--- src/rtl/uart_reg_responder.sv ---
// Host-side command responder: parses 'W' addr data / 'R' addr byte streams from
// the UART receiver into a 16 x 8-bit register file, one response byte per command.
module uart_reg_responder #(
  parameter int clk_freq      = 1000000,
  parameter int baud_rate     = 9600,
  parameter int timeout_bytes = 4
) (
  input  logic       clk,
  input  logic       reset,
  input  logic [7:0] rx_data,
  input  logic       rx_ready,
  output logic [7:0] tx_data,
  output logic       tx_send,
  input  logic       tx_busy,
  input  logic [7:0] status_in,
  output logic [7:0] ctrl_out,
  output logic       cmd_error
);

  localparam int TIMEOUT = timeout_bytes * 10 * (clk_freq / baud_rate);
  localparam int CW      = $clog2(TIMEOUT + 1);
  localparam logic [CW-1:0] TO_LAST = CW'(TIMEOUT - 1);

  localparam logic [7:0] CH_W    = 8'h57;
  localparam logic [7:0] CH_R    = 8'h52;
  localparam logic [7:0] CH_ACK  = 8'h4B;
  localparam logic [7:0] CH_NAK  = 8'h3F;
  localparam logic [3:0] STAT_AD = 4'hF;

  typedef enum logic [2:0] {
    S_IDLE,
    S_GET_ADDR,
    S_GET_DATA,
    S_EXEC,
    S_SEND,
    S_WAIT_ACK
  } state_t;

  state_t           state_q, state_d;
  logic             is_wr_q, is_wr_d;
  logic [7:0]       addr_q, addr_d;
  logic [7:0]       data_q, data_d;
  logic [CW-1:0]    cnt_q, cnt_d;
  logic [7:0]       tx_data_q, tx_data_d;
  logic             tx_send_q, tx_send_d;
  logic             cmd_error_q, cmd_error_d;
  logic [15:0][7:0] regs_q;
  logic             reg_we;

  always_ff @(posedge clk or posedge reset) begin
    if (reset) begin
      state_q     <= S_IDLE;
      is_wr_q     <= 1'b0;
      addr_q      <= '0;
      data_q      <= '0;
      cnt_q       <= '0;
      tx_data_q   <= '0;
      tx_send_q   <= 1'b0;
      cmd_error_q <= 1'b0;
      regs_q      <= '0;
    end else begin
      state_q     <= state_d;
      is_wr_q     <= is_wr_d;
      addr_q      <= addr_d;
      data_q      <= data_d;
      cnt_q       <= cnt_d;
      tx_data_q   <= tx_data_d;
      tx_send_q   <= tx_send_d;
      cmd_error_q <= cmd_error_d;
      if (reg_we) regs_q[addr_q[3:0]] <= data_q;
    end
  end

  always_comb begin
    state_d     = state_q;
    is_wr_d     = is_wr_q;
    addr_d      = addr_q;
    data_d      = data_q;
    cnt_d       = cnt_q;
    tx_data_d   = tx_data_q;
    tx_send_d   = 1'b0;
    cmd_error_d = 1'b0;
    reg_we      = 1'b0;

    case (state_q)
      S_IDLE: begin
        cnt_d = '0;
        if (rx_ready) begin
          if (rx_data == CH_W || rx_data == CH_R) begin
            is_wr_d = (rx_data == CH_W);
            state_d = S_GET_ADDR;
          end else begin
            tx_data_d   = CH_NAK;
            cmd_error_d = 1'b1;
            state_d     = S_SEND;
          end
        end
      end

      // An arriving byte beats a simultaneous timeout expiry.
      S_GET_ADDR: begin
        if (rx_ready) begin
          addr_d  = rx_data;
          cnt_d   = '0;
          state_d = is_wr_q ? S_GET_DATA : S_EXEC;
        end else if (cnt_q == TO_LAST) begin
          cnt_d       = '0;
          cmd_error_d = 1'b1;
          state_d     = S_IDLE;
        end else begin
          cnt_d = cnt_q + CW'(1);
        end
      end

      S_GET_DATA: begin
        if (rx_ready) begin
          data_d  = rx_data;
          cnt_d   = '0;
          state_d = S_EXEC;
        end else if (cnt_q == TO_LAST) begin
          cnt_d       = '0;
          cmd_error_d = 1'b1;
          state_d     = S_IDLE;
        end else begin
          cnt_d = cnt_q + CW'(1);
        end
      end

      // Address 0x0F is the status port: writes are acknowledged but discarded.
      S_EXEC: begin
        if (addr_q[7:4] != 4'h0) begin
          tx_data_d   = CH_NAK;
          cmd_error_d = 1'b1;
        end else if (is_wr_q) begin
          reg_we    = (addr_q[3:0] != STAT_AD);
          tx_data_d = CH_ACK;
        end else if (addr_q[3:0] == STAT_AD) begin
          tx_data_d = status_in;
        end else begin
          tx_data_d = regs_q[addr_q[3:0]];
        end
        if (rx_ready) cmd_error_d = 1'b1;
        state_d = S_SEND;
      end

      S_SEND: begin
        if (rx_ready) cmd_error_d = 1'b1;
        if (!tx_busy) begin
          tx_send_d = 1'b1;
          state_d   = S_WAIT_ACK;
        end
      end

      S_WAIT_ACK: begin
        if (rx_ready) cmd_error_d = 1'b1;
        if (tx_busy) state_d = S_IDLE;
      end

      default: state_d = S_IDLE;
    endcase
  end

  assign tx_data   = tx_data_q;
  assign tx_send   = tx_send_q;
  assign cmd_error = cmd_error_q;
  assign ctrl_out  = regs_q[0];

endmodule

--- config.mk ---
export PLATFORM = asap7
export DESIGN_NAME = uart_reg_responder
export DESIGN_NICKNAME = d
export VERILOG_FILES = /design/src/rtl/uart_reg_responder.sv
export SDC_FILE = /design/constraint.sdc
export NUM_CORES = 1
export LEC_CHECK = 0
export BUFFER_PORTS_ARGS = -buffer_cell BUFx2_ASAP7_75t_R
export CORE_AREA = 1 1 16.3 16.5
export CORNER = BC
export DETAILED_ROUTE_END_ITERATION = 6
export DIE_AREA = 0 0 17.3 17.5
export PLACE_DENSITY = 0.82
export RECOVER_POWER = 25
export SYNTH_ARGS = -nofsm -noshare
export SYNTH_HDL_FRONTEND = slang
export SYNTH_SLANG_ARGS = --single-unit
export TNS_END_PERCENT = 30
--- constraint.sdc ---
# times in ps, capacitances in fF
create_clock -name clk -period 342 [get_ports clk]
set_input_delay 51.3 -clock clk [delete_from_list [all_inputs] [get_ports clk]]
set_output_delay 51.3 -clock clk [all_outputs]
set_load 2 [all_outputs]
==> metrics.txt <==
vertical extent of the die=17.50 um; violation count after the first detailed-route iteration=203; type of the setup path with the least slack=reg2reg; classification of the worst-slack hold path=in2reg; Detail Placement HPWL=1805 um; R2R depth=5; critical path cell sequence=BUFx6f, NAND2x1, NOR2x1, NAND2x1, OA21x2; most used cells in the layout excluding fill and tap cells=DFFASRHQNx1_ASAP7_75t_R (163), TIEHIx1_ASAP7_75t_R (163), NAND2x1_ASAP7_75t_R (123), AND2x2_ASAP7_75t_R (106), AOI21x1_ASAP7_75t_R (74); hold depth=2; final number of max-transition violations=56; routability congestion estimate=0.5788; maximum VDD drop=6044 uV; most frequent cell on the critical path=NAND2x1_ASAP7_75t_R; clock period minus final worst setup slack=350.2 ps; sequential share of the synthesized area=0.4805; I/O pin total=38; Post-synth top flop=DFFASRHQNx1_ASAP7_75t_R; top post-synthesis cells by area=DFFASRHQNx1_ASAP7_75t_R (48%), NAND2x1_ASAP7_75t_R (8.4%), AND2x2_ASAP7_75t_R (7.2%); count of hold buffers inserted by post-cts repair=0; total CTS buffers=17; number of H-tree branching levels=4; endpoint type of the worst setup path=register; number of distinct library cell variants in the gate-level netlist after synthesis=36; buffers inserted during post-CTS setup optimization=0; area of the die=302.8 sq um; Worst Tran Pin Value=339.7 ps; core region area=234.4 sq um; Cell Rows=57; async set or reset register ratio after synthesis=1.000; Reg clk slew, reported paths=14 ps; All-Layer GR Usage=0.1042; Area growth, synth to finish=10.53%; Period Utilization, post-route=1.024; CTS sink count=163; kind of start point of the critical path=register; clock tree from TritonCTS=done; Final nets=1061; Max Freq=2856 MHz; pre-CTS WS=94.04 ps; vias in the first global route=7743; share of cells above drive strength 1=0.3150; Worst EP arrival=398 ps; vias post-DR=8620; failing checks=max-capacitance violations, max-slew violations, negative setup slack; wire length after detailed routing=2561 um; setup repair after global routing missed its margin=false; Pwr Total=0.002176 W; starting density of the core=0.5487; maximum fanout count along the critical path=79; synthesized area per cell=0.1448 sq um; vias per cell=7.380; top cell type's share of synthesized area=0.4805; Min-Delay Startpoint=rx_data[7]; highest-delay cell along the critical path=NAND2x1_ASAP7_75t_R; global-route wire length before repair=4024 um; required time worst endpoint=390 ps; Port Buffer Count=37; synthesized instance count=888; final worst slack=-8.157 ps; largest area contributor in the netlist=DFFASRHQNx1_ASAP7_75t_R; slack of the worst reg-to-reg path=-8 ps; residual DRC count=0; Skew-Pair Late Insertion Delay=65 ps; worst min-delay path endpoint=data_q[7]$_DFFE_PP0P_; critical path's largest stage delay=81 ps; worst flop-to-flop path startpoint=addr_q[1]$_DFFE_PP0P_; Pwr per Cell Area=15310 nW/um^2; total setup violations reported at the end of the flow=3; count of antenna-violating nets left after detailed routing=0; total count of hold-check failures in the final report=0; worst setup skew after layout=5.530 ps; max-cap check violation count=1; Slew Limit Headroom=-0.06150; R2R Path End=regs_q[12]$_DFFE_PP0P_; buffer type at the clock tree root=BUFx4_ASAP7_75t_R; leakage power=72.85 nW; Post-CTS Resized=0; Detailed Routing Iterations Pass 1=4; largest net degree at the start of global routing=80; overflow left after global routing=0; Die W=17.30 um; # diodes=0; routed length per instance=2.193 um; Clock Path Buffers=2; cell area after technology mapping=128.6 sq um; register bit count reported by yosys=163; Warnings, synthesis=1; outcome=finished, violations left
## per-layer routing
metal | track usage | vias up | wire, um
M7 | 0 | - | 0
M4 | 0.02669 | 38 | 309
M5 | 0.01713 | 0 | 37
M3 | 0.2171 | 645 | 1311
M6 | 0 | 0 | 0
M2 | 0.2485 | 4842 | 902
M1 | - | 3095 | -
## per-stage QoR
stage	instances	cell area, sq um	hold WS (ps)	util	TNS, ps
after floorplan	1050	135.7	36.82	-	0
after global placement	1136	137.1	38.02	0.5850	0
after detailed placement	1136	137.1	38.41	0.5850	0
after CTS	1168	142.3	2.694	0.6073	0
after global routing	1168	142.1	0.8219	0.6065	0
final	1168	142.1	3.561	0.6065	-23.39
## sequential cells by signal, indices dropped and copies added, names as in the netlist
register,cells
regs_q,112
cnt_q,13
addr_q,8
ctrl_out,8
data_q,8
tx_data,8
state_q,3
cmd_error,1
is_wr_q,1
tx_send,1
## worst max-delay path, delay by kind of cell (launching register included)
kind | cells | cell delay (ps)
simple gates | 3 | 159
flops | 1 | 49
buf+inv | 1 | 24
compound gates | 1 | 19
## cells in the mapped netlist, types with 2 or more instances
library cell,count
AND2x2_ASAP7_75t_R,106
AND3x1_ASAP7_75t_R,20
AND4x1_ASAP7_75t_R,3
AO21x1_ASAP7_75t_R,31
AO221x1_ASAP7_75t_R,5
AO32x1_ASAP7_75t_R,4
AOI21x1_ASAP7_75t_R,74
AOI221x1_ASAP7_75t_R,4
BUFx2_ASAP7_75t_R,60
BUFx3_ASAP7_75t_R,11
DFFASRHQNx1_ASAP7_75t_R,163
INVx1_ASAP7_75t_R,73
NAND2x1_ASAP7_75t_R,123
NOR2x1_ASAP7_75t_R,17
OA211x2_ASAP7_75t_R,52
OA21x2_ASAP7_75t_R,71
OA22x2_ASAP7_75t_R,4
OA33x2_ASAP7_75t_R,2
OAI21x1_ASAP7_75t_R,11
OAI22x1_ASAP7_75t_R,3
OR2x2_ASAP7_75t_R,11
OR3x1_ASAP7_75t_R,12
OR4x1_ASAP7_75t_R,12
XOR2x2_ASAP7_75t_R,4
## worst max-delay path by stage
stage / cells after the start / endpoint / slack (ps) / startpoint
floorplan: 6 / cnt_q[12]$_DFFE_PP0P_ / 117 / cnt_q[5]$_DFFE_PP0P_
global placement: 6 / regs_q[27]$_DFFE_PP0P_ / 97 / addr_q[1]$_DFFE_PP0P_
detailed placement: 6 / regs_q[24]$_DFFE_PP0P_ / 94 / addr_q[1]$_DFFE_PP0P_
CTS: 6 / regs_q[27]$_DFFE_PP0P_ / 90 / state_q[1]$_DFFE_PP0P_
global route: 5 / regs_q[13]$_DFFE_PP0P_ / 12 / addr_q[1]$_DFFE_PP0P_
finish: 5 / regs_q[12]$_DFFE_PP0P_ / -8 / addr_q[1]$_DFFE_PP0P_
## where the power goes
group | total (W) | leakage [nW] | switching [W] | internal [W]
combinational | 0.000830 | 51.5 | 0.000446 | 0.000384
sequential | 0.000708 | 16.9 | 0.000186 | 0.000522
clock | 0.000638 | 4.52 | 0.000288 | 0.000350
## logic make-up (layout without fill, tap and decap cells)
group                     Yosys count  count (layout)  share of synthesized area
AOI/OAI and AO/OA                 262             262                     0.2293
xor gates and xnor gates            5               5                   0.006349
DFF                               163             163                     0.4805
buffers and inverters             146             150                    0.06757
and+or+nand+nor                   311             311                     0.2160
other                               1             163                  0.0003401
## layout make-up
cell class	count	area [sq um]
Tie cell	163	7.130
Tap cell	114	3.324
Timing Repair Buffer	43	3.251
Inverter	75	3.353
Multi-Input combinational cell	578	58.07
Sequential cell	163	61.79
Clock inverter	9	1.050
Clock buffer	23	4.170
Fill cell	1182	92.22
Power figures use the tool's default switching activity.
